--- src/rtl/multichannel_distortion_core.sv ---
// multichannel_distortion_core
// Time-multiplexed NCH-channel distortion datapath (bypass / hard clip /
// soft clip / fuzz) with a linear crossfade on every mode change. One shared
// shaper evaluates the old and new mode per channel. A signed multiply-shift
// then blends the two results using the fade position k.
module multichannel_distortion_core #(
    parameter int W           = 16,
    parameter int NCH         = 2,
    parameter int XFADE_SHIFT = 6,
    parameter int HARD_THRESH = 8192,
    parameter int GAIN_SHIFT  = 2
) (
    input  logic             CLOCK_50,
    input  logic             reset_n,
    input  logic             in_valid,
    input  logic [NCH*W-1:0] in_data,
    input  logic [1:0]       mode_req,
    output logic             out_valid,
    output logic [NCH*W-1:0] out_data,
    output logic             busy,
    output logic [1:0]       mode_cur,
    output logic             fading,
    output logic             clip,
    output logic             overrun
);

    localparam int CH_W = (NCH > 1) ? $clog2(NCH) : 1;
    localparam int K_W  = XFADE_SHIFT + 1;
    localparam int FW   = W + GAIN_SHIFT;
    localparam int PW   = W + XFADE_SHIFT + 3;

    localparam logic [CH_W-1:0]     CH_LAST  = CH_W'(NCH - 1);
    localparam logic [K_W-1:0]      K_LAST   = K_W'((2 ** XFADE_SHIFT) - 1);
    localparam logic signed [W-1:0] S_MAX    = {1'b0, {(W-1){1'b1}}};
    localparam logic signed [W-1:0] S_MIN    = {1'b1, {(W-1){1'b0}}};
    localparam logic [W-1:0]        THR      = W'(HARD_THRESH);

    typedef enum logic [1:0] {IDLE, CALC, MIX, DONE} state_t;

    state_t                 state, state_nxt;
    logic [CH_W-1:0]        ch;
    logic [1:0]             cur_mode, tgt_mode, new_mode;
    logic [K_W-1:0]         k;
    logic                   clip_acc;
    logic                   start, calc_en, mix_en, done_en, drop;
    logic [NCH*W-1:0]       x_p0;
    logic signed [W-1:0]    x_ch;
    logic signed [W-1:0]    y_old_p1, y_new_p1;
    logic signed [W-1:0]    y_mix;

    // |x| with the most negative code folded onto the largest positive one
    function automatic logic [W-1:0] abs_sat(input logic signed [W-1:0] x);
        logic [W-1:0] r;
        if (x == S_MIN)
            r = S_MAX;
        else if (x[W-1])
            r = -x;
        else
            r = x;
        return r;
    endfunction

    // Fuzz pre-gain before saturation, kept wide so overflow is visible
    function automatic logic signed [FW-1:0] fuzz_wide(input logic signed [W-1:0] x);
        return FW'(x) <<< GAIN_SHIFT;
    endfunction

    // Fuzz gain saturated symmetrically to +/-S_MAX
    function automatic logic signed [W-1:0] fuzz_sat(input logic signed [W-1:0] x);
        logic signed [FW-1:0] fw;
        logic signed [W-1:0]  r;
        fw = fuzz_wide(x);
        if (fw > FW'(S_MAX))
            r = S_MAX;
        else if (fw < -(FW'(S_MAX)))
            r = -S_MAX;
        else
            r = fw[W-1:0];
        return r;
    endfunction

    // Transfer curve f(mode, x)
    function automatic logic signed [W-1:0] shape(input logic [1:0] m,
                                                  input logic signed [W-1:0] x);
        logic [W-1:0]        mag, om;
        logic signed [W-1:0] r;
        mag = abs_sat(x);
        om  = mag;
        if (m == 2'd1 && mag > THR)
            om = THR;
        else if (m == 2'd2 && mag > THR)
            om = THR + ((mag - THR) >> 2);
        case (m)
            2'd0:    r = x;
            2'd3:    r = fuzz_sat(x);
            default: r = x[W-1] ? -om : om;
        endcase
        return r;
    endfunction

    // True when f(mode, x) had to limit the sample
    function automatic logic limits(input logic [1:0] m, input logic signed [W-1:0] x);
        logic signed [FW-1:0] fw;
        logic                 r;
        fw = fuzz_wide(x);
        case (m)
            2'd1, 2'd2: r = (abs_sat(x) > THR);
            2'd3:       r = (fw > FW'(S_MAX)) || (fw < -(FW'(S_MAX)));
            default:    r = 1'b0;
        endcase
        return r;
    endfunction

    // y = a + floor((b - a) * k / 2^XFADE_SHIFT); result always lies between a and b
    function automatic logic signed [W-1:0] xfade_mix(input logic signed [W-1:0] a,
                                                      input logic signed [W-1:0] b,
                                                      input logic [K_W-1:0]      kk);
        logic signed [W:0]    d;
        logic signed [PW-1:0] prod, res;
        d    = {b[W-1], b} - {a[W-1], a};
        prod = PW'(d) * $signed(PW'(kk));
        res  = PW'(a) + (prod >>> XFADE_SHIFT);
        return res[W-1:0];
    endfunction

    assign mode_cur = cur_mode;
    assign new_mode = fading ? tgt_mode : cur_mode;
    assign x_ch     = x_p0[ch*W +: W];
    assign y_mix    = xfade_mix(y_old_p1, y_new_p1, k);

    // FSM state register
    always_ff @(posedge CLOCK_50) begin
        if (!reset_n)
            state <= IDLE;
        else
            state <= state_nxt;
    end

    // FSM next state: CALC/MIX alternate once per channel
    always_comb begin
        state_nxt = state;
        case (state)
            IDLE:    if (in_valid) state_nxt = CALC;
            CALC:    state_nxt = MIX;
            MIX:     state_nxt = (ch == CH_LAST) ? DONE : CALC;
            DONE:    state_nxt = IDLE;
            default: state_nxt = IDLE;
        endcase
    end

    // FSM output decode into datapath enables
    always_comb begin
        start   = (state == IDLE) && in_valid;
        calc_en = (state == CALC);
        mix_en  = (state == MIX);
        done_en = (state == DONE);
        drop    = in_valid && (state != IDLE);
    end

    // Control, fade bookkeeping and output registers
    always_ff @(posedge CLOCK_50) begin
        if (!reset_n) begin
            ch        <= '0;
            cur_mode  <= 2'd0;
            tgt_mode  <= 2'd0;
            k         <= '0;
            fading    <= 1'b0;
            busy      <= 1'b0;
            out_valid <= 1'b0;
            out_data  <= '0;
            clip      <= 1'b0;
            clip_acc  <= 1'b0;
            overrun   <= 1'b0;
        end else begin
            out_valid <= 1'b0;
            if (drop)
                overrun <= 1'b1;
            if (start) begin
                busy     <= 1'b1;
                ch       <= '0;
                clip_acc <= 1'b0;
                // a new fade starts at k=0, so this very frame is still the old mode
                if (!fading && mode_req != cur_mode) begin
                    tgt_mode <= mode_req;
                    k        <= '0;
                    fading   <= 1'b1;
                end
            end
            if (calc_en)
                clip_acc <= clip_acc | limits(new_mode, x_ch);
            if (mix_en) begin
                out_data[ch*W +: W] <= y_mix;
                if (ch != CH_LAST)
                    ch <= ch + 1'b1;
            end
            if (done_en) begin
                out_valid <= 1'b1;
                busy      <= 1'b0;
                clip      <= clip_acc;
                if (fading) begin
                    if (k == K_LAST) begin
                        cur_mode <= tgt_mode;
                        fading   <= 1'b0;
                        k        <= '0;
                    end else begin
                        k <= k + 1'b1;
                    end
                end
            end
        end
    end

    // Frame latch (p0) and per-channel old/new shaper results (p1); data only, FSM gates use
    always_ff @(posedge CLOCK_50) begin
        if (start)
            x_p0 <= in_data;
        if (calc_en) begin
            y_old_p1 <= shape(cur_mode, x_ch);
            y_new_p1 <= shape(new_mode, x_ch);
        end
    end

endmodule

--- config.mk ---
export PLATFORM = ihp-sg13g2
export DESIGN_NAME = multichannel_distortion_core
export DESIGN_NICKNAME = d
export VERILOG_FILES = /design/src/rtl/multichannel_distortion_core.sv
export SDC_FILE = /design/constraint.sdc
export NUM_CORES = 1
export LEC_CHECK = 0
export ABC_CLOCK_PERIOD_IN_PS = 7880
export BUFFER_PORTS_ARGS = -buffer_cell sg13g2_buf_4
export CORE_MARGIN = 17
export CORE_UTILIZATION = 60
export CTS_CLUSTER_DIAMETER = 60
export CTS_CLUSTER_SIZE = 6
export DETAILED_ROUTE_END_ITERATION = 16
export PLACE_DENSITY = 0.78
export SYNTH_ARGS = -nofsm -noshare
export SYNTH_HDL_FRONTEND = slang
export SYNTH_SLANG_ARGS = --single-unit
--- constraint.sdc ---
create_clock -name CLOCK_50 -period 7.88 [get_ports CLOCK_50]
set_input_delay 1.576 -clock CLOCK_50 [delete_from_list [all_inputs] [get_ports CLOCK_50]]
set_output_delay 1.576 -clock CLOCK_50 [all_outputs]
set_load 0.02 [all_outputs]
--- ihp-sg13g2_excerpts/config.mk ---
# From ihp-sg13g2/config.mk (excerpt)
# The design's config.mk overrides what is set with ?=.
export DONT_USE_CELLS += \
sg13g2_lgcp_1 \
sg13g2_sighold \
sg13g2_slgcp_1 \
sg13g2_dfrbp_2
export IO_PLACER_V ?= Metal2
export IO_PLACER_H ?= Metal3
export MIN_ROUTING_LAYER    ?= Metal2
export MAX_ROUTING_LAYER    ?= Metal5
--- ihp-sg13g2_excerpts/tech.lef ---
# From ihp-sg13g2/lef/sg13g2_tech.lef (excerpt)
LAYER Metal2
  TYPE ROUTING ;
  DIRECTION VERTICAL ;
  PITCH 0.48 ;
  WIDTH 0.20 ;
END Metal2
LAYER Metal3
  TYPE ROUTING ;
  DIRECTION HORIZONTAL ;
  PITCH 0.42 ;
  WIDTH 0.20 ;
END Metal3
LAYER Metal4
  TYPE ROUTING ;
  DIRECTION VERTICAL ;
  PITCH 0.48 ;
  WIDTH 0.20 ;
END Metal4
LAYER Metal5
  TYPE ROUTING ;
  DIRECTION HORIZONTAL ;
  PITCH 0.42 ;
  WIDTH 0.20 ;
END Metal5
# From ihp-sg13g2/lef/sg13g2_stdcell.lef (excerpt)
SITE CoreSite
  CLASS CORE ;
  SIZE 0.48 BY 3.78 ;
END CoreSite
--- ihp-sg13g2_excerpts/setRC.tcl ---
# From ihp-sg13g2/setRC.tcl (excerpt)
# kohm/um and pF/um, for estimates until the routed wires are extracted.
set_layer_rc -layer Metal2 -resistance 2.53519E-03 -capacitance 1.69121E-04
set_layer_rc -layer Metal3 -resistance 1.54329E-03 -capacitance 1.82832E-04
set_layer_rc -layer Metal4 -resistance 6.31424E-04 -capacitance 1.66454E-04
set_layer_rc -layer Metal5 -resistance 6.84051E-04 -capacitance 8.57431E-05
set_wire_rc -signal -resistance 2.07259E-03 -capacitance 1.73072E-04
set_wire_rc -clock -resistance 2.48603E-03 -capacitance 1.44812E-04
--- ihp-sg13g2_excerpts/cells.lib ---
/* An excerpt, not the whole library; the values are those that the flow read. Cells: for some kinds
   of gate, the type with the most instances after synthesis (run 1). It also covers part of the
   worst setup path after layout (run 1). Delay tables are given for some arcs of that path.
   Everything else is left out. */
/* ihp-sg13g2/lib/sg13g2_stdcell_typ_1p20V_25C.lib */
library (sg13g2_stdcell_typ_1p20V_25C) {
  delay_model : table_lookup;
  capacitive_load_unit (1,pf);
  leakage_power_unit : "1pW";
  time_unit : "1ns";
  voltage_unit : "1V";
  nom_temperature : 25;
  nom_voltage : 1.2;
  operating_conditions (sg13g2_stdcell_typ_1p20V_25C) {
    process : 1;
    temperature : 25;
    voltage : 1.2;
  }
  lu_table_template (TIMING_DELAY_7x7ds1) {
    variable_1 : input_net_transition;
    variable_2 : total_output_net_capacitance;
  }
  cell (sg13g2_buf_1) {
    area : 7.2576;
    cell_leakage_power : 110.317;
    pin (X) {
      direction : "output";
      function : "A";
      max_capacitance : 0.3;
    }
    pin (A) {
      direction : "input";
      capacitance : 0.00226339;
      rise_capacitance : 0.00229273;
      fall_capacitance : 0.00223405;
    }
  }
  cell (sg13g2_nand2_1) {
    area : 7.2576;
    cell_leakage_power : 81.2456;
    pin (Y) {
      direction : "output";
      function : "!(A*B)";
      max_capacitance : 0.3;
    }
    pin (A) {
      direction : "input";
      capacitance : 0.00288593;
      rise_capacitance : 0.00292764;
      fall_capacitance : 0.00284422;
    }
    pin (B) {
      direction : "input";
      capacitance : 0.00297812;
      rise_capacitance : 0.00309603;
      fall_capacitance : 0.0028602;
    }
  }
  cell (sg13g2_nand3b_1) {
    area : 12.7008;
    pin (Y) {
      direction : "output";
      function : "!(!A_N*B*C)";
      max_capacitance : 0.3;
      timing () {
        related_pin : "A_N";
        timing_sense : positive_unate;
        timing_type : combinational;
        cell_rise (TIMING_DELAY_7x7ds1) {
          index_1 ("0.0186, 0.0966, 0.174, 0.3294, 0.6408, 1.263, 2.5074");
          index_2 ("0.001, 0.0234, 0.039, 0.0648, 0.108, 0.18, 0.3");
          values ( \
            "0.0549079, 0.1195, 0.162832, 0.234508, 0.354152, 0.553448, 0.885461", \
            "0.088347, 0.153572, 0.19705, 0.268636, 0.388261, 0.587871, 0.919588", \
            "0.109583, 0.17525, 0.218786, 0.290191, 0.409819, 0.609231, 0.94149", \
            "0.139806, 0.207043, 0.25019, 0.321721, 0.441278, 0.640783, 0.972894", \
            "0.180736, 0.252942, 0.295869, 0.367354, 0.48638, 0.685741, 1.01781", \
            "0.236668, 0.320865, 0.363197, 0.434253, 0.55363, 0.751948, 1.08296", \
            "0.308638, 0.411987, 0.459141, 0.530151, 0.649159, 0.848522, 1.18019" \
          );
        }
      }
    }
    pin (A_N) {
      direction : "input";
      capacitance : 0.00222256;
      rise_capacitance : 0.00225252;
      fall_capacitance : 0.00219259;
    }
    pin (B) {
      direction : "input";
      capacitance : 0.00297309;
      rise_capacitance : 0.00307879;
      fall_capacitance : 0.00286738;
    }
    pin (C) {
      direction : "input";
      capacitance : 0.00298984;
      rise_capacitance : 0.00311115;
      fall_capacitance : 0.00286853;
    }
  }
  cell (sg13g2_nor2_1) {
    area : 7.2576;
    cell_leakage_power : 82.9235;
    pin (Y) {
      direction : "output";
      function : "!(A+B)";
      max_capacitance : 0.3;
    }
    pin (A) {
      direction : "input";
      capacitance : 0.00304068;
      rise_capacitance : 0.00301218;
      fall_capacitance : 0.00306918;
    }
    pin (B) {
      direction : "input";
      capacitance : 0.00291906;
      rise_capacitance : 0.00299277;
      fall_capacitance : 0.00284534;
    }
  }
  cell (sg13g2_o21ai_1) {
    area : 9.072;
    cell_leakage_power : 126.64;
    pin (Y) {
      direction : "output";
      function : "!((A1+A2)*B1)";
      max_capacitance : 0.3;
    }
    pin (A1) {
      direction : "input";
      capacitance : 0.00337155;
      rise_capacitance : 0.00346418;
      fall_capacitance : 0.00327892;
    }
    pin (A2) {
      direction : "input";
      capacitance : 0.0033406;
      rise_capacitance : 0.00352754;
      fall_capacitance : 0.00315366;
    }
    pin (B1) {
      direction : "input";
      capacitance : 0.00320963;
      rise_capacitance : 0.00329962;
      fall_capacitance : 0.00311964;
    }
  }
  cell (sg13g2_xnor2_1) {
    area : 14.5152;
    cell_leakage_power : 194.767;
    pin (Y) {
      direction : "output";
      function : "!(A^B)";
      max_capacitance : 0.3;
      timing () {
        related_pin : "B";
        timing_sense : non_unate;
        timing_type : combinational;
        cell_fall (TIMING_DELAY_7x7ds1) {
          index_1 ("0.0186, 0.0966, 0.174, 0.3294, 0.6408, 1.263, 2.5074");
          index_2 ("0.001, 0.0234, 0.039, 0.0648, 0.108, 0.18, 0.3");
          values ( \
            "0.0417193, 0.137047, 0.201079, 0.306714, 0.483506, 0.778165, 1.26886", \
            "0.0675306, 0.173567, 0.238452, 0.344595, 0.521668, 0.816716, 1.30723", \
            "0.0833229, 0.204682, 0.272579, 0.380088, 0.557519, 0.852631, 1.3439", \
            "0.103702, 0.256029, 0.332223, 0.44697, 0.62826, 0.924057, 1.41522", \
            "0.127592, 0.335639, 0.429565, 0.561897, 0.759877, 1.06631, 1.56026", \
            "0.154377, 0.452272, 0.576103, 0.743953, 0.978479, 1.3217, 1.84264", \
            "0.190643, 0.607598, 0.784516, 1.01205, 1.31491, 1.73413, 2.3301" \
          );
        }
      }
    }
    pin (A) {
      direction : "input";
      capacitance : 0.00562179;
      rise_capacitance : 0.00565498;
      fall_capacitance : 0.0055886;
    }
    pin (B) {
      direction : "input";
      capacitance : 0.00508831;
      rise_capacitance : 0.00510961;
      fall_capacitance : 0.00506701;
    }
  }
}
Yosys cells after proc, flatten, opt, wreduce, memory -nomap -nowiden
Index checks and enable logic that the tools add are counted.
{ "op_classes": {"addsub": 10, "multipliers": 1, "div_mod_pow": 0, "n_lt_le_gt_ge": 4, "n_eq_ne": 13, "n_shift": 3, "mux": 42, "bitwise_logic": 2, "reduce_logical": 18} }
{ "op_table": {"columns": ["operator", "n"], "rows": [
  ["2-to-1 mux 16 bit", 16],
  ["case mux 16 bit (2 select lines)", 2],
  ["negation 16 bit", 3],
  ["2-to-1 mux 7 bit", 5],
  ["negation 5 -> 34 bit", 1],
  ["variable shift 16 x 34 -> 32 bit (first input constant)", 1],
  ["indexed part select 16 x 34 -> 32 bit", 1],
  ["bitwise mux 32 bit", 1],
  ["> comparator 16 x 14 -> 1 bit (second input constant)", 2],
  ["indexed part select 32 x 6 -> 16 bit", 1],
  ["multiplier 17 x 8 -> 22 bit", 1],
  ["> comparator 18 x 16 -> 1 bit (second input constant)", 1],
  ["less-than comparator 18 x 16 -> 1 bit (second input constant)", 1],
  ["subtractor 16 x 16 -> 17 bit", 1],
  ["adder 16 bit", 1],
  ["== test 16 bit (second input constant)", 1],
  ["subtractor 16 x 14 -> 16 bit (second input constant)", 1],
  ["adder 14 x 14 -> 15 bit (first input constant)", 1],
  ["2-to-1 mux 1 bit", 13],
  ["== test 2 bit (second input constant)", 6],
  ["case mux 2 bit (4 select lines)", 1],
  ["adder 7 x 1 -> 7 bit (second input constant)", 1],
  ["== test 7 x 6 -> 1 bit (second input constant)", 1],
  ["logical AND 1 bit", 7],
  ["other kinds (15)", 23]
]} }
{ "word_totals": {"ff_bits": 116, "latchBits": 0, "ramBits": 0, "mem_bits_ro": 0, "inputBits": 37, "output_inout_bits": 39, "wordCells": 108, "mem_count": 0} }

Longest topological paths before layout
Gate-level depths: netlist (run 1).
{ "depth": {"word_depth": 13, "mapped_depth": 42, "mapped_depth_nobuf": 27} }

Worst setup path before layout (run 1)
OpenSTA, ideal clock, no wires.
{ "synth_timing": {"path_type": "reg2reg", "start": "register y_old_p1[0]", "end": "register out_data[30]", "setup_time_ns": 0.120, "arrival_time_ns": 4.430, "required_ns": 7.760, "slack_ns": 3.330, "path_stages_with_launch": 40, "path_buffers": 12, "synth_period_minus_slack_ns": 4.550, "cell_sequence": "dfrbpq_1 -> buf_8 -> nor2b_1 -> buf_4 -> a221oi_1 -> a221oi_1 -> buf_2 -> mux2_1 -> xnor2_1 -> mux2_1 -> buf_2 -> and3_1 -> buf_2 -> o21ai_1 -> a21o_2 -> buf_8 -> nand3_1 -> buf_8 -> [4 not listed] -> buf_2 -> a221oi_1 -> buf_2 -> or4_1 -> buf_1 -> nand3_1 -> a22oi_1 -> nor3_1 -> o21ai_1 -> buf_4 -> a221oi_1 -> nand3b_1 -> a221oi_1 -> o21ai_1 -> buf_2 -> and3_2 -> nor3_2 -> nor3_1"} }
{ "synth_between": {"elab_chain_len": 5} }
{ "synth_lines": {"columns": ["element", "line", "rtl"], "rows": [
  ["start, declared", "48", "logic signed [W-1:0] y_old_p1, y_new_p1;"],
  ["start signal, assigned", "218", "y_old_p1 <= shape(cur_mode, x_ch);"],
  ["subtractor 16 x 16 -> 17 bit", "120", "d = {b[W-1], b} - {a[W-1], a};"],
  ["multiplier 17 x 8 -> 22 bit", "121", "prod = PW'(d) * $signed(PW'(kk));"],
  ["adder 16 bit *", "122", "res = PW'(a) + (prod >>> XFADE_SHIFT);"],
  ["indexed part select 16 x 34 -> 32 bit *", "192", "out_data[ch*W +: W] <= y_mix;"],
  ["bitwise mux 32 bit *", "192", null],
  ["end signal, assigned by index", "192", null],
  ["end, declared", "19", "output logic [NCH*W-1:0] out_data,"]
]} }
Mark *: on every way between the ends. The rest lies on a longest branch, timed or not.
A chain may end at the register's enable or synchronous reset.

Worst setup path in the final report (run 1)
Ends and elaborated chain as after synthesis.

Use of the excerpt's cells after synthesis (run 1)
{ "synth_cell_usage": {"columns": ["cell_type", "n", "area_um2"], "rows": [
  ["nand2_1", 273, 1981.3],
  ["nor2_1", 232, 1683.8],
  ["buf_1", 217, 1574.9],
  ["o21ai_1", 191, 1732.8],
  ["xnor2_1", 167, 2424.0],
  ["nand3b_1", 11, 139.7],
  ["types not in the excerpt (33)", 1153, 17353.3],
  ["all cells", 2244, 26889.8]
]} }

Slew, load and delay along the final worst setup path (run 1)
With extracted wires. A load is pins plus wire; the timer also models wire resistance, so a delay can differ from the table's value at that load.
{ "layout_path_start": {"path_type": "reg2reg", "launch_clk_at_ns": 0.3537} }
{ "layout_arcs": {"columns": ["cell_type", "pins", "edge_in_out", "wire_delay_in_ns", "input_slew_ns", "load_cap_pF", "arc_delay_ns"], "rows": [
  ["dfrbpq_1", "CLK to Q", "rise to rise", 0.0000, 0.0218, 0.0148, 0.1981],
  ["nor2b_1", "B_N to Y", "rise to rise", 0.0001, 0.0686, 0.0270, 0.2454],
  ["a221oi_1", "B2 to Y", "rise to fall", 0.0003, 0.2346, 0.0075, 0.1477],
  ["a221oi_1", "B1 to Y", "fall to rise", 0.0001, 0.1039, 0.0306, 0.3922],
  ["xnor2_1", "A to Y", "rise to fall", 0.0004, 0.4323, 0.0300, 0.3267],
  ["o21ai_1", "A2 to Y", "fall to rise", 0.0004, 0.2343, 0.0152, 0.2419],
  ["a221oi_1", "A2 to Y", "rise to fall", 0.0001, 0.2043, 0.0078, 0.1547],
  ["nor4_1", "C to Y", "fall to rise", 0.0001, 0.1099, 0.0132, 0.2712],
  ["xor2_1", "B to X", "rise to rise", 0.0002, 0.2721, 0.0056, 0.1744],
  ["xnor2_1", "B to Y", "rise to fall", 0.0000, 0.0882, 0.0368, 0.2248],
  ["nor2_1", "A to Y", "fall to rise", 0.0004, 0.2280, 0.0148, 0.1852],
  ["nand2_1", "B to Y", "rise to fall", 0.0001, 0.1571, 0.0121, 0.1295],
  ["[5 not listed]", null, null, null, null, null, null],
  ["a221oi_1", "B1 to Y", "fall to rise", 0.0003, 0.0989, 0.0341, 0.4208],
  ["buf_1", "A to X", "rise to rise", 0.0016, 0.4750, 0.0396, 0.2690],
  ["nand4_1", "C to Y", "rise to fall", 0.0004, 0.1680, 0.0104, 0.2009],
  ["nand4_1", "C to Y", "fall to rise", 0.0000, 0.1747, 0.0233, 0.1771],
  ["nand3b_1", "A_N to Y", "rise to rise", 0.0002, 0.1352, 0.0089, 0.1221],
  ["a22oi_1", "B1 to Y", "rise to fall", 0.0001, 0.0753, 0.0102, 0.0998],
  ["nand3b_1", "A_N to Y", "fall to fall", 0.0000, 0.1452, 0.0084, 0.1655],
  ["a221oi_1", "B1 to Y", "fall to rise", 0.0001, 0.1087, 0.0146, 0.2495],
  ["o21ai_1", "A1 to Y", "rise to fall", 0.0001, 0.2426, 0.0216, 0.2172],
  ["and3_2", "A to X", "fall to fall", 0.0003, 0.1681, 0.0141, 0.1564],
  ["nor3_2", "A to Y", "fall to rise", 0.0001, 0.0405, 0.0050, 0.0950],
  ["nor3_1", "C to Y", "rise to fall", 0.0000, 0.0854, 0.0027, 0.0492]
]} }
{ "layout_capture": {"arrival_time_ns": 6.2202, "required_ns": 8.1381, "slack_ns": 1.9179} }

==> flow_summary.json, run 1 <==
{
  "ff2ff_path_depth": 28,
  "min_from": "overrun",
  "fmax_mhz": 168,
  "design.core.area_um2": 43900,
  "cts_buffers": 49,
  "violations": "max-fanout violations",
  "finClkSkew_ps": 28.9,
  "ant_nets": 0,
  "synth.yosys.seq_area_share_pct": 21.0,
  "diodes": 0,
  "nets": 2356,
  "ys_warn_count": 1,
  "wl_metal3_mm": 25.0,
  "nFillCells": 2340,
  "arrival_ps": 6220,
  "groute.usage.overall_pct": 12.6,
  "cts_resized": 0,
  "die_h_um": 246,
  "slowest_stage": "a221oi_1",
  "globalRouteOverflowTotal": 0,
  "start_util_pct": 61.2,
  "power_mw": 2.82,
  "slowest_delay_ps": 420,
  "rsz0062_at_grt": "no",
  "r2r_end": "out_data[30]",
  "min_to": "overrun",
  "hp-class": "reg -> reg",
  "rrSetupSlack_ps": 1920,
  "portBuffers": 75,
  "crit_path_start_kind": "flip-flop",
  "yosysUniqueCellTypes": 39,
  "regToRegStartpoint": "y_old_p1[0]",
  "whs_path_depth": 2,
  "outcome": "finished with violations",
  "clk_path_buf_depth": 3,
  "dieArea_um2": 60400,
  "synth_area_per_cell_um2": 12.0,
  "wl_metal4_mm": 4.64,
  "dp_hpwl_mm": 47.9,
  "num_vias": 15400,
  "antenna_found_initial": 0,
  "via_per_inst": 6.59,
  "layout.cells.most_common": "nand2_1",
  "vdd_drop_max_uv": 1880,
  "post-cts-setup-buffer-count": 0,
  "cp-end-kind": "flip-flop",
  "drive_gt1_share_pct": 6.22,
  "die_width_um": 246,
  "cts_hold_buffers": 0,
  "timing.final.crit_share_pct": 75.7,
  "tap_cells": 0,
  "cts.sinks": 115,
  "cap_violations": 0,
  "rows": 55,
  "cts_tree": "done",
  "area_growth_pct": 7.41,
  "ios": 76,
  "syn_inst": 2244,
  "finalHoldViolCount": 0,
  "drt-initial-drc-count": 1154,
  "maxSlewHeadroom_pct": 75.5,
  "cp_max_fo": 8,
  "critPathKind": "reg -> reg",
  "drc_errors": 0,
  "gp_congestion": 0.522,
  "cts_htree_levels": 5,
  "crit_top_cell": "a221oi_1",
  "layout_common_cells": "nand2_1 (273), nor2_1 (232), o21ai_1 (191)",
  "powerDensity_nw_per_um2": 97.5,
  "ys_dominant_reg_cell": "dfrbpq_1",
  "fanout_violations": 1,
  "wl_mm": 58.8,
  "metal2_length_mm": 29.0,
  "setup_viol": 0,
  "fin_crit_ps": 5960,
  "clk_pin_slew_ps": 20,
  "netlist_area_um2": 26900,
  "tightest_slew_ps": 614,
  "firstDrtPassIters": 5,
  "tns_ps": 0,
  "grt_pass1_wl_mm": 92.8,
  "wl_per_cell_um": 25.2,
  "grt_start_max_net_pins": 17,
  "critPathRequiredTime_ps": 8140,
  "grt_pass1_vias": 14600,
  "ys_seq_elements": 115,
  "clk_root_buffer_cell": "buf_8",
  "slew_viol_final": 0,
  "clock_latency_ps": 380,
  "p_leak_nw": 1090
}
-- power by group --
part | switching (mW) | internal, mW
Sequential | 0.0529 | 0.885
Clock | 0.251 | 0.606
Combinational | 0.670 | 0.351
Total | 0.974 | 1.84
-- metrics by stage --
stage                     setup slack (ps)  utilization, %  instances  hold slack, ps  cell area (um^2)
final                                 1920            65.8       2330             294             28900
after global routing                  1360            65.8       2330             324             28900
after CTS                             2010            65.8       2330             300             28900
after detailed placement              2010            62.2       2268             291             27300
after global placement                2330            62.2       2268             284             27300
after floorplan                       3330               -       2358             270             27700
-- metal layers --
layer	GRT usage [%]	up-vias	share of wire, %
Metal5	0	-	0.14
Metal2	31.8	6951	49
Metal4	0.972	10	7.9
Metal1	-	7707	-
Metal3	19.1	688	43
-- flip-flops by register name, indices dropped and copies added (netlist names), 2 cells and up --
register  flops
k             7
mode_cur      2
out_data     32
state         2
tgt_mode      2
x_p0         32
y_new_p1     15
y_old_p1     16
-- cells by family (layout without fill, tap and decap cells) --
family | Yosys count | after routing | share of synthesized area, %
other cells | 1 | 115 | 0.0270
flops | 115 | 115 | 21.0
buf+inv | 334 | 306 | 9.78
simple gates | 957 | 957 | 30.7
xor+xnor | 232 | 232 | 12.5
mux | 107 | 107 | 7.22
compound gates | 498 | 498 | 18.8
-- synthesized netlist by cell type (all sizes together), types with 21 or more instances --
master | instances | area share (%)
dfrbpq | 115 | 21
nor4 | 24 | 1.1
o21ai | 191 | 6.4
a22oi | 38 | 1.5
nand3 | 87 | 2.9
nand2 | 273 | 7.4
or2 | 30 | 1.0
and2 | 65 | 2.2
inv | 51 | 1.0
xnor2 | 167 | 9.0
nand2b | 51 | 1.8
buf | 283 | 8.8
nor2b | 36 | 1.2
a21oi | 170 | 5.8
a21o | 46 | 2.2
and3 | 21 | 0.99
nand4 | 25 | 1.0
nor2 | 235 | 6.4
mux2 | 107 | 7.2
nor3 | 57 | 2.1
a221oi | 53 | 2.9
xor2 | 65 | 3.5
-- cell type report --
| type | count | area [um^2] | share of cell area [%] |
|---|---|---|---|
| clock inverter | 13 | 70.8 | 0.245 |
| tie | 115 | 835 | 2.89 |
| clock buffer | 49 | 1500 | 5.21 |
| sequential | 115 | 5630 | 19.5 |
| multi-input combinational | 1794 | 18600 | 64.5 |
| inverter | 51 | 278 | 0.961 |
| timing repair buffer | 193 | 1950 | 6.73 |
-- how the worst max path moves through the flow --
| stage | cells after the start | end | slack [ps] | startpoint |
|---|---|---|---|---|
| finish | 28 | out_data[30] | 1920 | y_old_p1[0] |
| floorplan | 39 | out_data[30] | 3330 | y_old_p1[0] |
| global placement | 28 | out_data[30] | 2330 | y_old_p1[0] |
| detailed placement | 28 | out_data[30] | 2010 | y_new_p1[0] |
| global route | 28 | out_data[15] | 1360 | y_new_p1[0] |
| CTS | 28 | out_data[30] | 2010 | y_new_p1[0] |
-- worst max-delay path, delay by kind of cell (launching register included) --
kind	cells	cell delay [ps]
flip-flops	1	200
AO/OA/AOI/OAI	11	2610
XOR/XNOR	3	720
buffers and inverters	1	270
AND/OR/NAND/NOR	13	2060
Note: power is estimated with default switching activity, not from simulation.
==> run 2: changes to the inputs <==
Settings changed: ABC_CLOCK_PERIOD_IN_PS 7880 to 6100.
Clock period 7.88 ns to 6.1 ns, I/O delays scaled along.
==> flow_summary.json, run 2 (synthesis gave the netlist of run 1 again) <==
{
  "fanout_violations": 1,
  "layout.cells.most_common": "nand2_1",
  "clock_latency_ps": 390,
  "nets": 2367,
  "drc_errors": 0,
  "finalHoldViolCount": 0,
  "clk_root_buffer_cell": "buf_8",
  "rsz0062_at_grt": "no",
  "ff2ff_path_depth": 28,
  "hp-class": "reg -> reg",
  "rows": 55,
  "vdd_drop_max_uv": 3690,
  "regToRegStartpoint": "y_new_p1[0]",
  "r2r_end": "out_data[15]",
  "grt_start_max_net_pins": 17,
  "clk_path_buf_depth": 3,
  "timing.final.crit_share_pct": 93.6,
  "nFillCells": 2358,
  "ios": 76,
  "fin_crit_ps": 5710,
  "grt_pass1_wl_mm": 94.1,
  "firstDrtPassIters": 5,
  "grt_pass1_vias": 14800,
  "setup_viol": 0,
  "gp_congestion": 0.517,
  "arrival_ps": 5960,
  "finClkSkew_ps": 41.1,
  "rrSetupSlack_ps": 390,
  "cts_hold_buffers": 0,
  "drt-initial-drc-count": 1219,
  "dieArea_um2": 60400,
  "wl_metal3_mm": 25.1,
  "min_from": "y_old_p1[8]",
  "dp_hpwl_mm": 48.6,
  "wl_metal4_mm": 4.65,
  "critPathLaunch": "y_new_p1[0]",
  "whs_path_depth": 2,
  "portBuffers": 75,
  "wl_mm": 59.4,
  "cts.sinks": 115,
  "crit_top_cell": "a221oi_1",
  "cap_violations": 0,
  "critPathRequiredTime_ps": 6350,
  "p_leak_nw": 1080,
  "violations": "max-fanout violations",
  "globalRouteOverflowTotal": 0,
  "reg_top3": "out_data (32), x_p0 (32), y_old_p1 (16)",
  "maxSlewHeadroom_pct": 80.4,
  "cts_tree": "done",
  "crit_path_start_kind": "flip-flop",
  "powerDensity_nw_per_um2": 126,
  "slowest_stage": "xnor2_1",
  "slew_viol_final": 0,
  "area_growth_pct": 7.83,
  "wl_per_cell_um": 25.4,
  "diodes": 0,
  "tap_cells": 0,
  "power_mw": 3.64,
  "cts_htree_levels": 5,
  "cp-end-kind": "flip-flop",
  "outcome": "finished with violations",
  "slowest_delay_ps": 350,
  "min_to": "y_old_p1[8]",
  "via_per_inst": 6.61,
  "cp_max_fo": 8,
  "groute.usage.overall_pct": 12.8,
  "fin_hold_ws_ps": 296,
  "num_vias": 15500,
  "ant_nets": 0,
  "drive_gt1_share_pct": 6.36,
  "design.core.area_um2": 43900,
  "tns_ps": 0,
  "cts_buffers": 49,
  "die_h_um": 246,
  "critPathKind": "reg -> reg",
  "die_width_um": 246,
  "metal2_length_mm": 29.6,
  "fmax_mhz": 175,
  "clk_pin_slew_ps": 20,
  "start_util_pct": 61.2,
  "tightest_slew_ps": 492,
  "antenna_found_initial": 0,
  "layout_common_cells": "nand2_1 (273), nor2_1 (232), o21ai_1 (191)"
}
-- run 2: changes by cell type in the layout (fill, tap and decap cells not counted), sizes merged --
cell	change
buf	+11
-- run 2: worst max path at each step --
stage	to	slack (ps)	cells past startpoint
after floorplan	out_data[30]	1550	39
after global placement	out_data[30]	570	28
after detailed placement	out_data[15]	260	28
after CTS	out_data[15]	200	28
after global routing	out_data[15]	7	29
final	out_data[15]	390	28
-- run 2: power breakdown --
| group | internal [mW] | total, mW | switching (mW) |
|---|---|---|---|
| Sequential | 1.14 | 1.21 | 0.0701 |
| Clock | 0.783 | 1.10 | 0.314 |
| Combinational | 0.463 | 1.33 | 0.866 |
| Total | 2.39 | 3.64 | 1.25 |
-- run 2: cell type report --
cell class,instances,area [um^2],area share (%)
multi-input cells,1794,18600,64.3
flip-flops and latches,115,5630,19.4
repair buffers,204,2040,7.05
clock buffers,49,1500,5.19
tie cells,115,835,2.88
inverters,51,278,0.957
clock inverters,13,70.8,0.244
-- run 2: timing repair --
action / CTS / global route
setup buffers: 0 / 3
hold endpoints to repair: 0 / 0
gates resized for setup: 0 / 1
setup endpoints to repair: 0 / 7
-- run 2: metrics by stage --
stage	cell area [um^2]	instances	utilization [%]	setup slack [ps]
floorplan	27700	2358	-	1550
global placement	27400	2276	62.3	572
detailed placement	27400	2276	62.3	261
CTS	28900	2338	65.9	203
global route	29000	2341	66.0	7.16
finish	29000	2341	66.0	392
-- run 2: routing by layer --
metal	track usage (%)	up-vias	share of wire [%]
Metal1	-	7706	-
Metal2	32.5	7021	50
Metal3	19.4	734	42
Metal4	0.965	14	7.8
Metal5	0	-	0.11
-- run 2: critical path: cells and delay by family, from the launching register on --
| family | cells | cell delay [ps] |
|---|---|---|
| compound gates | 10 | 2080 |
| flops | 1 | 230 |
| buf+inv | 1 | 230 |
| xor+xnor | 4 | 1020 |
| mux | 1 | 250 |
| simple gates | 12 | 1770 |
==> run 3: changes to the inputs <==
Settings changed: CTS_BUF_LIST from default to sg13g2_buf_8.
==> flow_summary.json, run 3 (synthesis gave the netlist of run 1 again) <==
{
  "outcome": "finished with violations",
  "violations": "max-fanout violations",
  "vdd_drop_max_uv": 3640,
  "worst-path-buf-inv": 1,
  "hp-class": "reg -> reg",
  "drt-initial-drc-count": 1247,
  "clk_pin_slew_ps": 20,
  "reg_top3": "out_data (32), x_p0 (32), y_old_p1 (16)",
  "setup_viol": 0,
  "design.core.area_um2": 43900,
  "num_vias": 15400,
  "via_per_inst": 6.57,
  "finClkSkew_ps": 17.9,
  "layout.cells.most_common": "nand2_1",
  "cp_max_fo": 8,
  "firstDrtPassIters": 5,
  "slew_viol_final": 0,
  "slowest_delay_ps": 360,
  "tightest_slew_ps": 486,
  "crit_top_cell": "a221oi_1",
  "gp_congestion": 0.517,
  "clk_path_buf_depth": 3,
  "drc_errors": 0,
  "p_leak_nw": 1090,
  "start_util_pct": 61.2,
  "ios": 76,
  "cts_htree_levels": 5,
  "die_width_um": 246,
  "use_metal2_pct": 32.0,
  "worst_slack_ps": 380,
  "tns_ps": 0,
  "ff_latch_area_um2": 5630,
  "grt_pass1_wl_mm": 93.4,
  "crit_family": "compound AO/OA/AOI/OAI gates",
  "finalHoldViolCount": 0,
  "layout_common_cells": "nand2_1 (273), nor2_1 (232), o21ai_1 (191)",
  "cap_violations": 0,
  "drive_gt1_share_pct": 6.41,
  "clock_latency_ps": 310,
  "slowest_stage": "xnor2_1",
  "timing.final.crit_share_pct": 93.8,
  "dieArea_um2": 60400,
  "grt_pass1_vias": 14700,
  "diodes": 0,
  "rows": 55,
  "grt_start_max_net_pins": 17,
  "die_h_um": 246,
  "cts_tree": "done",
  "globalRouteOverflowTotal": 0,
  "portBuffers": 75,
  "clk_root_buffer_cell": "buf_8",
  "groute.usage.overall_pct": 12.7,
  "nFillCells": 2398,
  "fanout_violations": 1,
  "post-place-ws_ps": 261,
  "wl_per_cell_um": 25.2,
  "critPathKind": "reg -> reg",
  "area_growth_pct": 6.54,
  "wl_mm": 58.9,
  "powerDensity_nw_per_um2": 119,
  "multi_input_area_um2": 18600,
  "tap_cells": 0,
  "cts_buffers": 49,
  "rsz0062_at_grt": "no",
  "top_usage_layer": "Metal2",
  "fin_crit_ps": 5720,
  "crit_path_start_kind": "flip-flop",
  "cp-end-kind": "flip-flop",
  "grt_use_metal4_pct": 0.921,
  "antenna_found_initial": 0,
  "arrival_ps": 5900,
  "maxSlewHeadroom_pct": 80.6,
  "ant_nets": 0,
  "dp_hpwl_mm": 48.6,
  "use_metal3_pct": 19.3,
  "fmax_mhz": 175,
  "critPathRequiredTime_ps": 6280,
  "cts.sinks": 115,
  "nets": 2367
}
## run 3: area by class of cell
class	count	share of cell area, %
flip-flops and latches	115	19.7
tie cells	115	2.91
clock buffers	49	4.03
inverters	51	0.969
multi-input cells	1794	65.0
clock inverters	13	0.247
repair buffers	204	7.14
## run 3: report_power, final
part	internal, mW	switching [mW]	total [mW]
registers	1.14	0.0700	1.21
clock network	0.592	0.279	0.872
logic	0.464	0.863	1.33
## run 3: worst min-delay path, delay by kind of cell, from the launching register on
| kind | cells | cell delay (ps) |
|---|---|---|
| simple gates | 1 | 40 |
| compound gates | 1 | 40 |
| flops | 1 | 180 |
## run 3: routing by layer
layer	vias to the layer above	share of wire, %	wire length (um)
Metal2	6889	49	29100
Metal3	751	42	24900
Metal1	7717	-	-
Metal5	-	0.20	120
Metal4	20	8.1	4750
## run 3: worst paths after layout
| kind | from | endpoint | slack (ps) | cells past startpoint |
|---|---|---|---|---|
| worst max-delay path | y_new_p1[0] | out_data[15] | 380 | 28 |
| worst min-delay path | y_old_p1[8] | y_old_p1[8] | 290 | 2 |
| worst max register to register | y_new_p1[0] | out_data[15] | 380 | 28 |
| worst min register to register | y_old_p1[8] | y_old_p1[8] | 290 | 2 |
## run 3: what timing repair did
item	CTS	global route
hold buffers	0	0
gates resized for setup	0	1
endpoints found under the setup margin	0	8
setup buffers	0	3
## run 3: stage by stage
step                hold slack, ps  cells  util [%]  power (mW)  area [um^2]
floorplan                      270   2358         -        2.31        27700
global placement               283   2276      62.3        2.46        27400
detailed placement             289   2276      62.3        2.50        27400
CTS                            296   2338      65.1        3.38        28600
global route                   325   2341      65.2        3.60        28600
finish                         294   2341      65.2        3.41        28600
